[config.mk]
export PLATFORM = asap7
export DESIGN_NAME = nrad_seq_divider
export DESIGN_NICKNAME = d
export VERILOG_FILES = /design/src/rtl/nrad_seq_divider_pkg.sv /design/src/rtl/nrad_step_row.sv /design/src/rtl/nrad_seq_divider.sv
export SDC_FILE = /design/constraint.sdc
export NUM_CORES = 1
export LEC_CHECK = 0
export BUFFER_PORTS_ARGS = -buffer_cell BUFx3_ASAP7_75t_R
export CORE_MARGIN = 1
export CORE_UTILIZATION = 57
export CORNER = TC
export DETAILED_ROUTE_END_ITERATION = 6
export GPL_TIMING_DRIVEN = 0
export PLACE_DENSITY_LB_ADDON = 0.12
export SKIP_CTS_REPAIR_TIMING = 1
export SLEW_MARGIN = 20
export SYNTH_ARGS = -nofsm -noshare
export SYNTH_HDL_FRONTEND = slang
export SYNTH_SLANG_ARGS = --single-unit
[constraint.sdc]
# times in ps, capacitances in fF
create_clock -name clk -period 770 [get_ports clk]
set_clock_uncertainty 15 [all_clocks]
set_input_delay 0 -clock clk [delete_from_list [all_inputs] [get_ports clk]]
set_output_delay 0 -clock clk [all_outputs]
set_load 2 [all_outputs]
[src/rtl/nrad_seq_divider_pkg.sv]
// Shared definitions for the sequential non-restoring divider.
// State encodings are plain localparams so legacy code can compare against them directly.
package nrad_seq_divider_pkg;

    localparam int unsigned StateW = 3;

    localparam logic [StateW-1:0] StIdle = 3'd0;
    localparam logic [StateW-1:0] StIter = 3'd1;
    localparam logic [StateW-1:0] StCorr = 3'd2;
    localparam logic [StateW-1:0] StDz   = 3'd3;
    localparam logic [StateW-1:0] StDone = 3'd4;

endpackage

[src/rtl/nrad_step_row.sv]
// One row of controlled add/subtract cells: sum_o = a_i + d_i (op_i=0) or a_i - d_i (op_i=1).
module nrad_step_row #(
    parameter int unsigned W = 4
) (
    input  logic [W-1:0] a_i,
    input  logic [W-1:0] d_i,
    input  logic         op_i,
    output logic [W-1:0] sum_o,
    output logic         cout_o
);

    logic [W-1:0] b;

    // Subtraction as two's complement: invert and inject op as carry-in.
    assign b = d_i ^ {W{op_i}};
    assign {cout_o, sum_o} = {1'b0, a_i} + {1'b0, b} + {{W{1'b0}}, op_i};

endmodule

[src/rtl/nrad_seq_divider.sv]
// Multi-cycle unsigned non-restoring divider: one add/subtract row per clock,
// followed by a single remainder-correction step.
module nrad_seq_divider
    import nrad_seq_divider_pkg::*;
#(
    parameter int unsigned XW = 4,
    parameter int unsigned YW = 2
) (
    input  logic          clk,
    input  logic          rst_n,
    input  logic          start,
    input  logic [XW-1:0] X,
    input  logic [YW-1:0] Y,
    output logic          ready,
    output logic          busy,
    output logic          done,
    output logic [XW-1:0] Q,
    output logic [YW-1:0] R,
    output logic          dz
);

    localparam int unsigned AW = YW + 2;
    localparam int unsigned CW = $clog2(XW + 1);

    logic [StateW-1:0] state_q, state_d;
    logic [AW-1:0]     a_q, d_q;
    logic [XW-1:0]     qs_q, q_q;
    logic [YW-1:0]     r_q;
    logic [CW-1:0]     cnt_q;
    logic              dz_q;

    logic [AW-1:0]     row_a, row_sum;
    logic              row_op, row_cout;

    always_comb begin
        row_a  = {a_q[AW-2:0], qs_q[XW-1]};
        row_op = ~a_q[AW-1];
        if (state_q == StCorr) begin
            row_a  = a_q;
            row_op = 1'b0;
        end
    end

    nrad_step_row #(
        .W (AW)
    ) u_row (
        .a_i    (row_a),
        .d_i    (d_q),
        .op_i   (row_op),
        .sum_o  (row_sum),
        .cout_o (row_cout)
    );

    always_comb begin
        state_d = state_q;
        case (state_q)
            StIdle: if (start) state_d = (Y != '0) ? StIter : StDz;
            StIter: if (cnt_q == CW'(1)) state_d = StCorr;
            StCorr: state_d = StDone;
            StDz:   state_d = StDone;
            StDone: state_d = StIdle;
            default: state_d = StIdle;
        endcase
    end

    always_ff @(posedge clk or negedge rst_n) begin
        if (!rst_n) begin
            state_q <= StIdle;
            a_q     <= '0;
            d_q     <= '0;
            qs_q    <= '0;
            cnt_q   <= '0;
            q_q     <= '0;
            r_q     <= '0;
            dz_q    <= 1'b0;
        end else begin
            state_q <= state_d;
            case (state_q)
                StIdle: begin
                    if (start && (Y != '0)) begin
                        a_q   <= '0;
                        qs_q  <= X;
                        d_q   <= {2'b00, Y};
                        cnt_q <= CW'(XW);
                        dz_q  <= 1'b0;
                    end
                end
                StIter: begin
                    // With |A| < 2D the carry out equals ~sign(new A), i.e. the quotient bit.
                    a_q   <= row_sum;
                    qs_q  <= {qs_q[XW-2:0], row_cout};
                    cnt_q <= cnt_q - CW'(1);
                end
                StCorr: begin
                    q_q  <= qs_q;
                    r_q  <= a_q[AW-1] ? row_sum[YW-1:0] : a_q[YW-1:0];
                    dz_q <= 1'b0;
                end
                StDz: begin
                    q_q  <= '1;
                    r_q  <= '0;
                    dz_q <= 1'b1;
                end
                default: ;
            endcase
        end
    end

    assign ready = (state_q == StIdle);
    assign busy  = ~ready;
    assign done  = (state_q == StDone);
    assign Q     = q_q;
    assign R     = r_q;
    assign dz    = dz_q;

endmodule

==> impl_metrics.env, run 1 <==
export IMPL_setup_slack_ps=436.5
export IMPL_worst_path_largest_cell_delay_ps=67
export IMPL_cts_tree="done"
export IMPL_wl_per_cell_um=1.403
export IMPL_cp_arrival_ps=357
export IMPL_place_ws_ps=438.4
export IMPL_wl_m2_um=133
export IMPL_grt_pass1_wl_um=572
export IMPL_synth_ff_latch_count=23
export IMPL_htreeDepth=1
export IMPL_relSlewSlack_pct=67.54
export IMPL_start_util_pct=58.03
export IMPL_antenna_cells=0
export IMPL_cts_root_buf="BUFx2"
export IMPL_crit_buf_inv=1
export IMPL_coreArea_um2=35.60
export IMPL_startpoint_type="register"
export IMPL_clkSlewWorstSetupHoldPaths_ps=42
export IMPL_critPathRequiredTime_ps=793
export IMPL_numPortBuffers=18
export IMPL_die_x_um=8.020
export IMPL_yosysSeqAreaShare_pct=42.20
export IMPL_fillers=197
export IMPL_clk_latency_ps=50
export IMPL_yosysWarnings=1
export IMPL_routed_wl_um=355
export IMPL_synthCells=145
export IMPL_die_h_um=8.020
export IMPL_setup_viol=0
export IMPL_postSynthAreaPerCell_um2=0.1425
export IMPL_gr_usage_all_layers_pct=6.695
export IMPL_whs_ps=0.2521
export IMPL_fin_tns_setup_ps=0
export IMPL_status="completed"
export IMPL_cp_top_family="compound AO/OA/AOI/OAI gates"
export IMPL_fmax_mhz=2999
export IMPL_ios=19
export IMPL_wl_m3_um=187
export IMPL_fin_crit_sh_pct=43.31
export IMPL_hp_class="input pin to async pin"
export IMPL_drive_gt1_share_pct=40.19
export IMPL_worst_pin_slew_ps=103.9
export IMPL_hpwl_um=261.6
export IMPL_viasPerCell=5.858
export IMPL_first_iter_violations=48
export IMPL_min_period_ps=333.5
export IMPL_post_route_util_pct=73.71
export IMPL_grt_pass1_vias=1334
export IMPL_stdcell_area_um2=26.24
export IMPL_synth_cell_types=30
export IMPL_worstPathCellList="BUFx6f, NAND2x1, NOR2x1, AOI211x1, AOI21x1, FAx1, AO21x1, AO22x1"
export IMPL_die_area_um2=64.32
export IMPL_vias=1482
export IMPL_placed_area_um2=24.48
export IMPL_power_leakage_nw=17.89
export IMPL_end_kind="register"
export IMPL_drc=0
export IMPL_nets=220
export IMPL_ir_drop_mv=2.690
export IMPL_syn_area_um2=20.66
export IMPL_maxCapViolCount=0
export IMPL_slowest_stage="DFFASRHQNx1"
export IMPL_hold_viol_final=0
export IMPL_crit_type="register to register"
export IMPL_area_growth_pct=27.03
export IMPL_cts_buffer_depth=2
export IMPL_dominantRegCellSynth="DFFASRHQNx1"
export IMPL_async_reset_ff_share_pct=100.0
export IMPL_num_rows=22
export IMPL_cts_sinks=23
export IMPL_ant_nets=0
export IMPL_grt_start_max_net_pins=24
export IMPL_gp_congestion=0.5043
export IMPL_wl_m4_um=22
export IMPL_drt_pre_antenna_iters=3
export IMPL_rsz0062_at_grt="no"
export IMPL_power_density_nw_per_um2=9962
export IMPL_numCtsBuffers=3
export IMPL_crit_fanout=8
export IMPL_overflow=0
export IMPL_finalMaxSlewViolations=0
## logic make-up after synthesis
group	after synthesis	share of synthesized area [%]
AOI/OAI and AO/OA	46	25.69
adders and majority gates	2	1.623
and+or+nand+nor	42	19.20
xor gates and xnor gates	3	2.329
buffers and inverters	28	8.751
DFF	23	42.20
other	1	0.2117
## per-layer routing
metal	global-route usage, %	up-vias	part of all wire [%]
M7	0	-	0
M6	0	0	0
M5	2.115	0	3.4
M4	1.636	10	6.2
M3	14.47	59	53
M2	14.27	826	37
M1	-	587	-
## registers in the layout (all words and copies together), names as in the netlist
name     flops
cnt_q        3
a_q          4
Q            4
state_q      3
d_q          2
dz           1
R            2
qs_q         4
## power breakdown
group	internal (W)	switching (W)
Clock	0.00000471	0.0000117
Sequential	0.0000601	0.0000143
Combinational	0.0000865	0.0000842
## placed cells by master, fill, tap and decap left out
cell type / instances
AND3x4: 1
AND2x2: 8
OA21x2: 9
OR2x4: 1
MAJx2: 1
OR2x2: 3
TIEHIx1: 23
INVx4: 1
BUFx6f: 4
AO21x1: 8
AO22x1: 1
INVx1: 18
OAI22x1: 1
AOI21x1: 8
OR4x1: 1
BUFx2: 29
OAI21x1: 5
DFFASRHQNx1: 23
AND2x4: 1
AND3x1: 1
OR3x1: 8
NOR2x1: 8
NAND3x1: 1
FAx1: 1
BUFx3: 18
OA211x2: 5
AO221x1: 1
XNOR2x2: 3
AOI211x1: 2
AO32x1: 2
AOI22x1: 4
NAND2x1: 9
## per-stage QoR
stage / total power (W) / instances
finish: 0.0002614 / 253
global route: 0.0002724 / 253
CTS: 0.0002590 / 233
detailed placement: 0.0002433 / 229
global placement: 0.0002406 / 229
floorplan: 0.0002168 / 167
## area by class of cell
type / count / area, um^2 / area share (%)
plain buffers: 10 / 1.021 / 3.889
clock buffers: 3 / 0.2187 / 0.8333
clock inverters: 1 / 0.08748 / 0.3333
inverters: 18 / 0.7873 / 3.000
multi-input cells: 93 / 10.09 / 38.44
flip-flops and latches: 23 / 8.719 / 33.22
well taps: 44 / 1.283 / 4.889
tie cells: 23 / 1.006 / 3.833
repair buffers: 38 / 3.033 / 11.56
## cell usage after synthesis (all sizes together), types with 2 or more instances
cell       instances  area, um^2
OA21               9      0.9185
AOI22              4      0.5832
AO21               8      0.6998
AND2               9      0.8456
INV               18      0.7873
NOR2               8      0.6998
AOI21              8      0.9331
XNOR2              3      0.4811
AOI211             2      0.3499
OR2                4      0.3791
OR3                8      0.6998
DFFASRHQN         23       8.719
AND3               2      0.2916
OA211              5      0.5832
NAND2              9      0.7873
OAI21              5      0.5832
AO32               2      0.2333
BUF               10       1.021
## worst min-delay path: stages
cell and delay, ps:
BUFx2 13, BUFx2 15, BUFx2 16, BUFx3 14
BUFx2 48
## path summary, 6_finish.rpt
| kind | start | to | slack [ps] | cells past startpoint |
|---|---|---|---|---|
| worst max register to register | state_q[0] | R[1] | 437 | 8 |
| max in group asynchronous | rst_n | a_q[3] | 707 | 5 |
| worst min-delay path | rst_n | R[0] | 0.3 | 5 |
| worst min register to register | Q[2] | Q[2] | 40 | 1 |
| worst max-delay path | state_q[0] | R[1] | 437 | 8 |
| min in group clk | X[2] | qs_q[2] | 1 | 6 |
Note: power is estimated with default switching activity, not from simulation.
==> run 2: changes to the inputs <==
ABC_AREA = 1   (was unset)
clock period = 320 ps   (was 770 ps; I/O delays follow)
==> impl_metrics.env, run 2 <==
export IMPL_status="complete, but fails checks"
export IMPL_failed_checks="negative setup slack"
export IMPL_ant_nets=0
export IMPL_drc=0
export IMPL_finalMaxSlewViolations=0
export IMPL_r2r_start="state_q[2]"
export IMPL_clk_latency_ps=50
export IMPL_min_to="qs_q[0]"
export IMPL_routed_wl_um=380
export IMPL_drt_pre_antenna_iters=2
export IMPL_worstPathCellList="BUFx3, INVx4, NOR2x2, NAND2x2, AOI21x1, AOI21x1, INVx1, FAx1, AO21x1, AO22x1"
export IMPL_swShare_pct=44.42
export IMPL_whs_path_depth=6
export IMPL_vias=1517
export IMPL_cts_tree="done"
export IMPL_maxCapViolCount=0
export IMPL_numPortBuffers=18
export IMPL_ir_drop_mv=15.10
export IMPL_cts_root_buf="BUFx2"
export IMPL_fin_crit_sh_pct=102.1
export IMPL_worst_path_largest_cell_delay_ps=63
export IMPL_die_x_um=7.954
export IMPL_setup_viol=3
export IMPL_setup_slack_ps=-6.792
export IMPL_total_power_w=0.0006537
export IMPL_grt_pass1_wl_um=570
export IMPL_p_switching_w=0.0002904
export IMPL_cp_arrival_ps=359
export IMPL_gp_congestion=0.5109
export IMPL_gr_usage_all_layers_pct=7.281
export IMPL_synthTopCellsByArea="DFFASRHQNx1, INVx1, AO21x1, OAI21x1, NAND2x1"
export IMPL_num_rows=21
export IMPL_wl_per_cell_um=1.434
export IMPL_ios=19
export IMPL_syn_area_um2=20.21
export IMPL_synth_cell_types=32
export IMPL_synth_top_area_share_pct=43.15
export IMPL_drive_gt1_share_pct=41.70
export IMPL_slowest_stage="DFFASRHQNx1"
export IMPL_postSynthAreaPerCell_um2=0.1433
export IMPL_worst_pin_slew_ps=101.4
export IMPL_cts_sinks=23
export IMPL_die_area_um2=63.27
export IMPL_die_h_um=7.954
export IMPL_grt_start_max_net_pins=24
export IMPL_nets=234
export IMPL_dominantRegCellSynth="DFFASRHQNx1"
export IMPL_viasPerCell=5.725
export IMPL_hold_viol_final=0
export IMPL_coreArea_um2=33.37
export IMPL_yosysSeqAreaShare_pct=43.15
export IMPL_rr_worst_depth=10
export IMPL_yosysMostFrequentCell="INVx1"
export IMPL_relSlewSlack_pct=68.32
export IMPL_hpwl_um=260.6
export IMPL_first_iter_violations=28
export IMPL_r2r_end="R[1]"
export IMPL_area_growth_pct=35.64
export IMPL_hp_start="X[0]"
export IMPL_rsz0062_at_grt="yes"
export IMPL_startpoint_type="register"
export IMPL_pwr_share_seq_pct=27.2
export IMPL_clkSlewWorstSetupHoldPaths_ps=41
export IMPL_r2r_slack_ps=-7
export IMPL_combPwrFrac_pct=65.3
export IMPL_grt_pass1_vias=1288
export IMPL_placed_area_um2=23.97
export IMPL_hp_class="input pin to register"
export IMPL_stdcell_area_um2=27.41
export IMPL_internal_power_w=0.0003633
export IMPL_power_leakage_nw=19.03
export IMPL_synthCells=141
export IMPL_start_util_pct=60.55
export IMPL_htreeDepth=1
export IMPL_numCtsBuffers=3
export IMPL_layout_common_cells="BUFx2, BUFx3, INVx1, DFFASRHQNx1, TIEHIx1"
export IMPL_power_density_nw_per_um2=23850
export IMPL_synth_ff_latch_count=23
export IMPL_fmax_mhz=3060
export IMPL_cts_buffer_depth=2
export IMPL_yosysWarnings=1
export IMPL_crit_type="register to register"
export IMPL_antenna_cells=0
export IMPL_fillers=156
export IMPL_synth_top_area_cell="DFFASRHQNx1"
export IMPL_crit_fanout=6
export IMPL_end_kind="register"
export IMPL_crit_path_start="state_q[2]"
export IMPL_async_reset_ff_share_pct=100.0
export IMPL_place_ws_ps=-17.06
export IMPL_critPathMostFrequentCell="AOI21x1"
export IMPL_overflow=0
export IMPL_synth_common_cells="INVx1, DFFASRHQNx1, AO21x1, NAND2x1, OAI21x1"
export IMPL_min_period_ps=326.8
export IMPL_p_clk_share_pct=7.5
export IMPL_critPathRequiredTime_ps=353
run 2: cell count changes in the layout (fill, tap and decap cells not counted), sizes merged, moves of 3 or more:
cell,before,now
BUF,51,62
INV,19,32
OAI21,5,8
NAND2,9,13
OA21,9,1
OR3,8,2
OR2,4,1
OA211,5,1
AO21,8,12
run 2: critical path: cells and delay by family, from the launching register on:
kind	cells	cell delay [ps]
AO/OA/AOI/OAI	4	90
flip-flops	1	63
adder cells (fa/ha/maj)	1	55
AND/OR/NAND/NOR	2	46
buffers and inverters	3	53
run 2: cell families (layout without fill, tap and decap cells):
group | after synthesis | in the layout | share of synthesized area, %
compound gates | 43 | 43 | 24.96
other cells | 1 | 23 | 0.2165
buf+inv | 34 | 94 | 8.802
fa+ha+maj | 1 | 1 | 1.010
xor+xnor | 3 | 3 | 2.381
flops | 23 | 23 | 43.15
simple gates | 36 | 36 | 19.48
run 2: final cells by class:
| cell class | instances | area, um^2 | area share (%) |
|---|---|---|---|
| Inverter | 32 | 1.575 | 5.745 |
| Timing Repair Buffer | 56 | 4.520 | 16.49 |
| Tie cell | 23 | 1.006 | 3.670 |
| Multi-Input combinational cell | 83 | 9.725 | 35.48 |
| Sequential cell | 23 | 8.719 | 31.81 |
| Buffer | 2 | 0.2187 | 0.7979 |
| Tap cell | 42 | 1.225 | 4.468 |
| Clock buffer | 4 | 0.4228 | 1.543 |
run 2: how the worst max path moves through the flow:
stage                          to  slack [ps]  depth (start not counted)
after floorplan           qs_q[0]           2                         10
after global placement    qs_q[0]         -11                         10
after detailed placement     R[1]         -17                          9
after CTS                    R[1]         -23                          9
after global routing         R[1]         -17                         10
final                        R[1]          -7                         10
run 2: through the flow:
step,setup TNS (ps),hold WS [ps],std cells,util [%]
2_1_floorplan,0,-36.16,163,-
3_3_place_gp,-26.24,-6.455,223,71.82
3_5_place_dp,-43.10,-6.218,223,71.82
4_1_cts,-62.06,-66.82,227,73.09
5_1_grt,-37.50,0.9258,265,82.13
6_report,-8.746,1.566,265,82.13
run 2: power groups by stage:
| stage | logic [W] | clock network, W | registers (W) |
|---|---|---|---|
| after global routing | 0.000447 | 0.0000516 | 0.000181 |
| after detailed placement | 0.000378 | 0 | 0.000183 |
| final | 0.000427 | 0.0000492 | 0.000178 |
| after CTS | 0.000379 | 0.0000494 | 0.000180 |
| after floorplan | 0.000322 | 0 | 0.000178 |
| after global placement | 0.000373 | 0 | 0.000182 |
run 2: routing by layer:
metal	part of all wire [%]	wire length (um)	track usage [%]
M7	0	0	0
M6	0	0	0
M5	2.4	9	2.266
M4	11	41	2.254
M3	52	198	14.86
M2	34	130	16.28
==> run 3: changes to the inputs <==
ABC_AREA = 0   (was 1)
CTS_CLUSTER_SIZE = 25   (was unset)
==> impl_metrics.env, run 3 (synthesis results as in run 1) <==
export IMPL_relSlewSlack_pct=69.05
export IMPL_start_util_pct=58.03
export IMPL_first_iter_violations=31
export IMPL_numPortBuffers=18
export IMPL_status="complete, but fails checks"
export IMPL_gr_usage_all_layers_pct=6.695
export IMPL_cts_tree="done"
export IMPL_ios=19
export IMPL_gp_congestion=0.5043
export IMPL_ir_drop_mv=6.900
export IMPL_power_density_nw_per_um2=24270
export IMPL_critPathRequiredTime_ps=337
export IMPL_fillers=202
export IMPL_die_x_um=8.020
export IMPL_place_ws_ps=-11.58
export IMPL_crit_fanout=10
export IMPL_drt_pre_antenna_iters=2
export IMPL_clk_latency_ps=50
export IMPL_whs_ps=-0.7027
export IMPL_grt_start_max_net_pins=24
export IMPL_die_h_um=8.020
export IMPL_combPwrFrac_pct=66.9
export IMPL_slowest_stage="DFFASRHQNx1"
export IMPL_cts_sinks=23
export IMPL_crit_type="register to register"
export IMPL_drive_gt1_share_pct=42.86
export IMPL_coreArea_um2=35.60
export IMPL_fin_crit_sh_pct=100.3
export IMPL_hpwl_um=261.6
export IMPL_power_leakage_nw=18.93
export IMPL_hold_viol_final=4
export IMPL_failed_checks="negative hold slack, negative setup slack"
export IMPL_drc=0
export IMPL_grt_pass1_wl_um=572
export IMPL_cp_arrival_ps=338
export IMPL_hp_class="input pin to async pin"
export IMPL_worst_pin_slew_ps=99.03
export IMPL_startpoint_type="register"
export IMPL_post_route_util_pct=75.84
export IMPL_critPathMostFrequentCell="BUFx6f"
export IMPL_finalMaxSlewViolations=0
export IMPL_internal_power_w=0.0003830
export IMPL_min_period_ps=321.0
export IMPL_overflow=0
export IMPL_antenna_cells=0
export IMPL_fin_tns_setup_ps=-0.9960
export IMPL_area_growth_pct=30.70
export IMPL_layout_cells_non_filler=261
export IMPL_nets=228
export IMPL_pwr_share_seq_pct=27.1
export IMPL_wl_per_cell_um=1.410
export IMPL_clkSlewWorstSetupHoldPaths_ps=42
export IMPL_setup_viol=1
export IMPL_num_rows=22
export IMPL_grt_pass1_vias=1334
export IMPL_viasPerCell=5.992
export IMPL_p_clk_share_pct=6.0
export IMPL_worst_path_largest_cell_delay_ps=69
export IMPL_layout_common_cells="BUFx2, BUFx3, DFFASRHQNx1, TIEHIx1, INVx1"
export IMPL_setup_slack_ps=-0.9960
export IMPL_p_switching_w=0.0002723
export IMPL_final_common_cell="BUFx2"
export IMPL_ant_nets=0
export IMPL_maxCapViolCount=0
export IMPL_rr_worst_depth=9
export IMPL_placed_cells=229
export IMPL_total_power_w=0.0006553
export IMPL_die_area_um2=64.32
export IMPL_vias=1564
export IMPL_fmax_mhz=3115
export IMPL_numCtsBuffers=3
export IMPL_swShare_pct=41.55
export IMPL_end_kind="register"
export IMPL_cts_root_buf="BUFx2"
export IMPL_worstPathCellList="BUFx6f, AND3x4, AND2x4, OA21x2, BUFx6f, OR2x2, BUFx6f, OA211x2, AOI21x1"
export IMPL_htreeDepth=1
export IMPL_cts_buffer_depth=2
export IMPL_routed_wl_um=368
export IMPL_rsz0062_at_grt="yes"
## run 3: changes by cell type in the layout (fill, tap and decap cells not counted), moves of 6 or more
cell    delta
INVx1      -6
OA21x2     +8
OR3x1      +6
INVx2      -6
## run 3: critical path: cells and delay by family, from the launching register on
family / cells / cell delay, ps
buf+inv: 3 / 69
flops: 1 / 69
compound gates: 3 / 71
simple gates: 3 / 76
## run 3: final cells by class
| class | count | area [um^2] | area share, % |
|---|---|---|---|
| Inverter | 18 | 0.7873 | 2.916 |
| Multi-Input combinational cell | 93 | 10.15 | 37.58 |
| Sequential cell | 23 | 8.719 | 32.29 |
| Clock buffer | 3 | 0.2187 | 0.8099 |
| Buffer | 10 | 1.021 | 3.780 |
| Timing Repair Buffer | 46 | 3.732 | 13.82 |
| Tie cell | 23 | 1.006 | 3.726 |
| Clock inverter | 1 | 0.08748 | 0.3240 |
| Tap cell | 44 | 1.283 | 4.752 |
## run 3: final timing paths
kind / from / end / slack [ps]
min: rst_n / a_q[0] / -0.7
max reg2reg: state_q[0] / cnt_q[1] / -1
min reg2reg: Q[2] / Q[2] / 40
max in group asynchronous: rst_n / d_q[0] / 259
max: state_q[0] / cnt_q[1] / -1
min in group clk: Y[0] / d_q[0] / 2
## run 3: stage by stage
stage | instance area [um^2] | hold slack [ps]
detailed placement | 24.48 | -5.890
floorplan | 21.62 | -36.16
CTS | 24.79 | -68.16
global route | 27.00 | 0.4362
global placement | 24.48 | -6.606
finish | 27.00 | -0.7027
## run 3: metal layers
layer | global-route usage (%) | wire, um | share of wire, % | vias up
M7 | 0 | 0 | 0 | -
M1 | - | - | - | 603
M2 | 14.27 | 130 | 35 | 856
M5 | 2.115 | 14 | 3.8 | 0
M3 | 14.47 | 192 | 52 | 92
M4 | 1.636 | 31 | 8.4 | 13
M6 | 0 | 0 | 0 | 0
## run 3: power groups by stage
| stage | combinational (W) | sequential (W) | clock [W] |
|---|---|---|---|
| after global routing | 0.000460 | 0.000181 | 0.0000416 |
| after global placement | 0.000397 | 0.000182 | 0 |
| final | 0.000438 | 0.000178 | 0.0000393 |
| after CTS | 0.000404 | 0.000179 | 0.0000401 |
| after detailed placement | 0.000403 | 0.000183 | 0 |
| after floorplan | 0.000343 | 0.000178 | 0 |
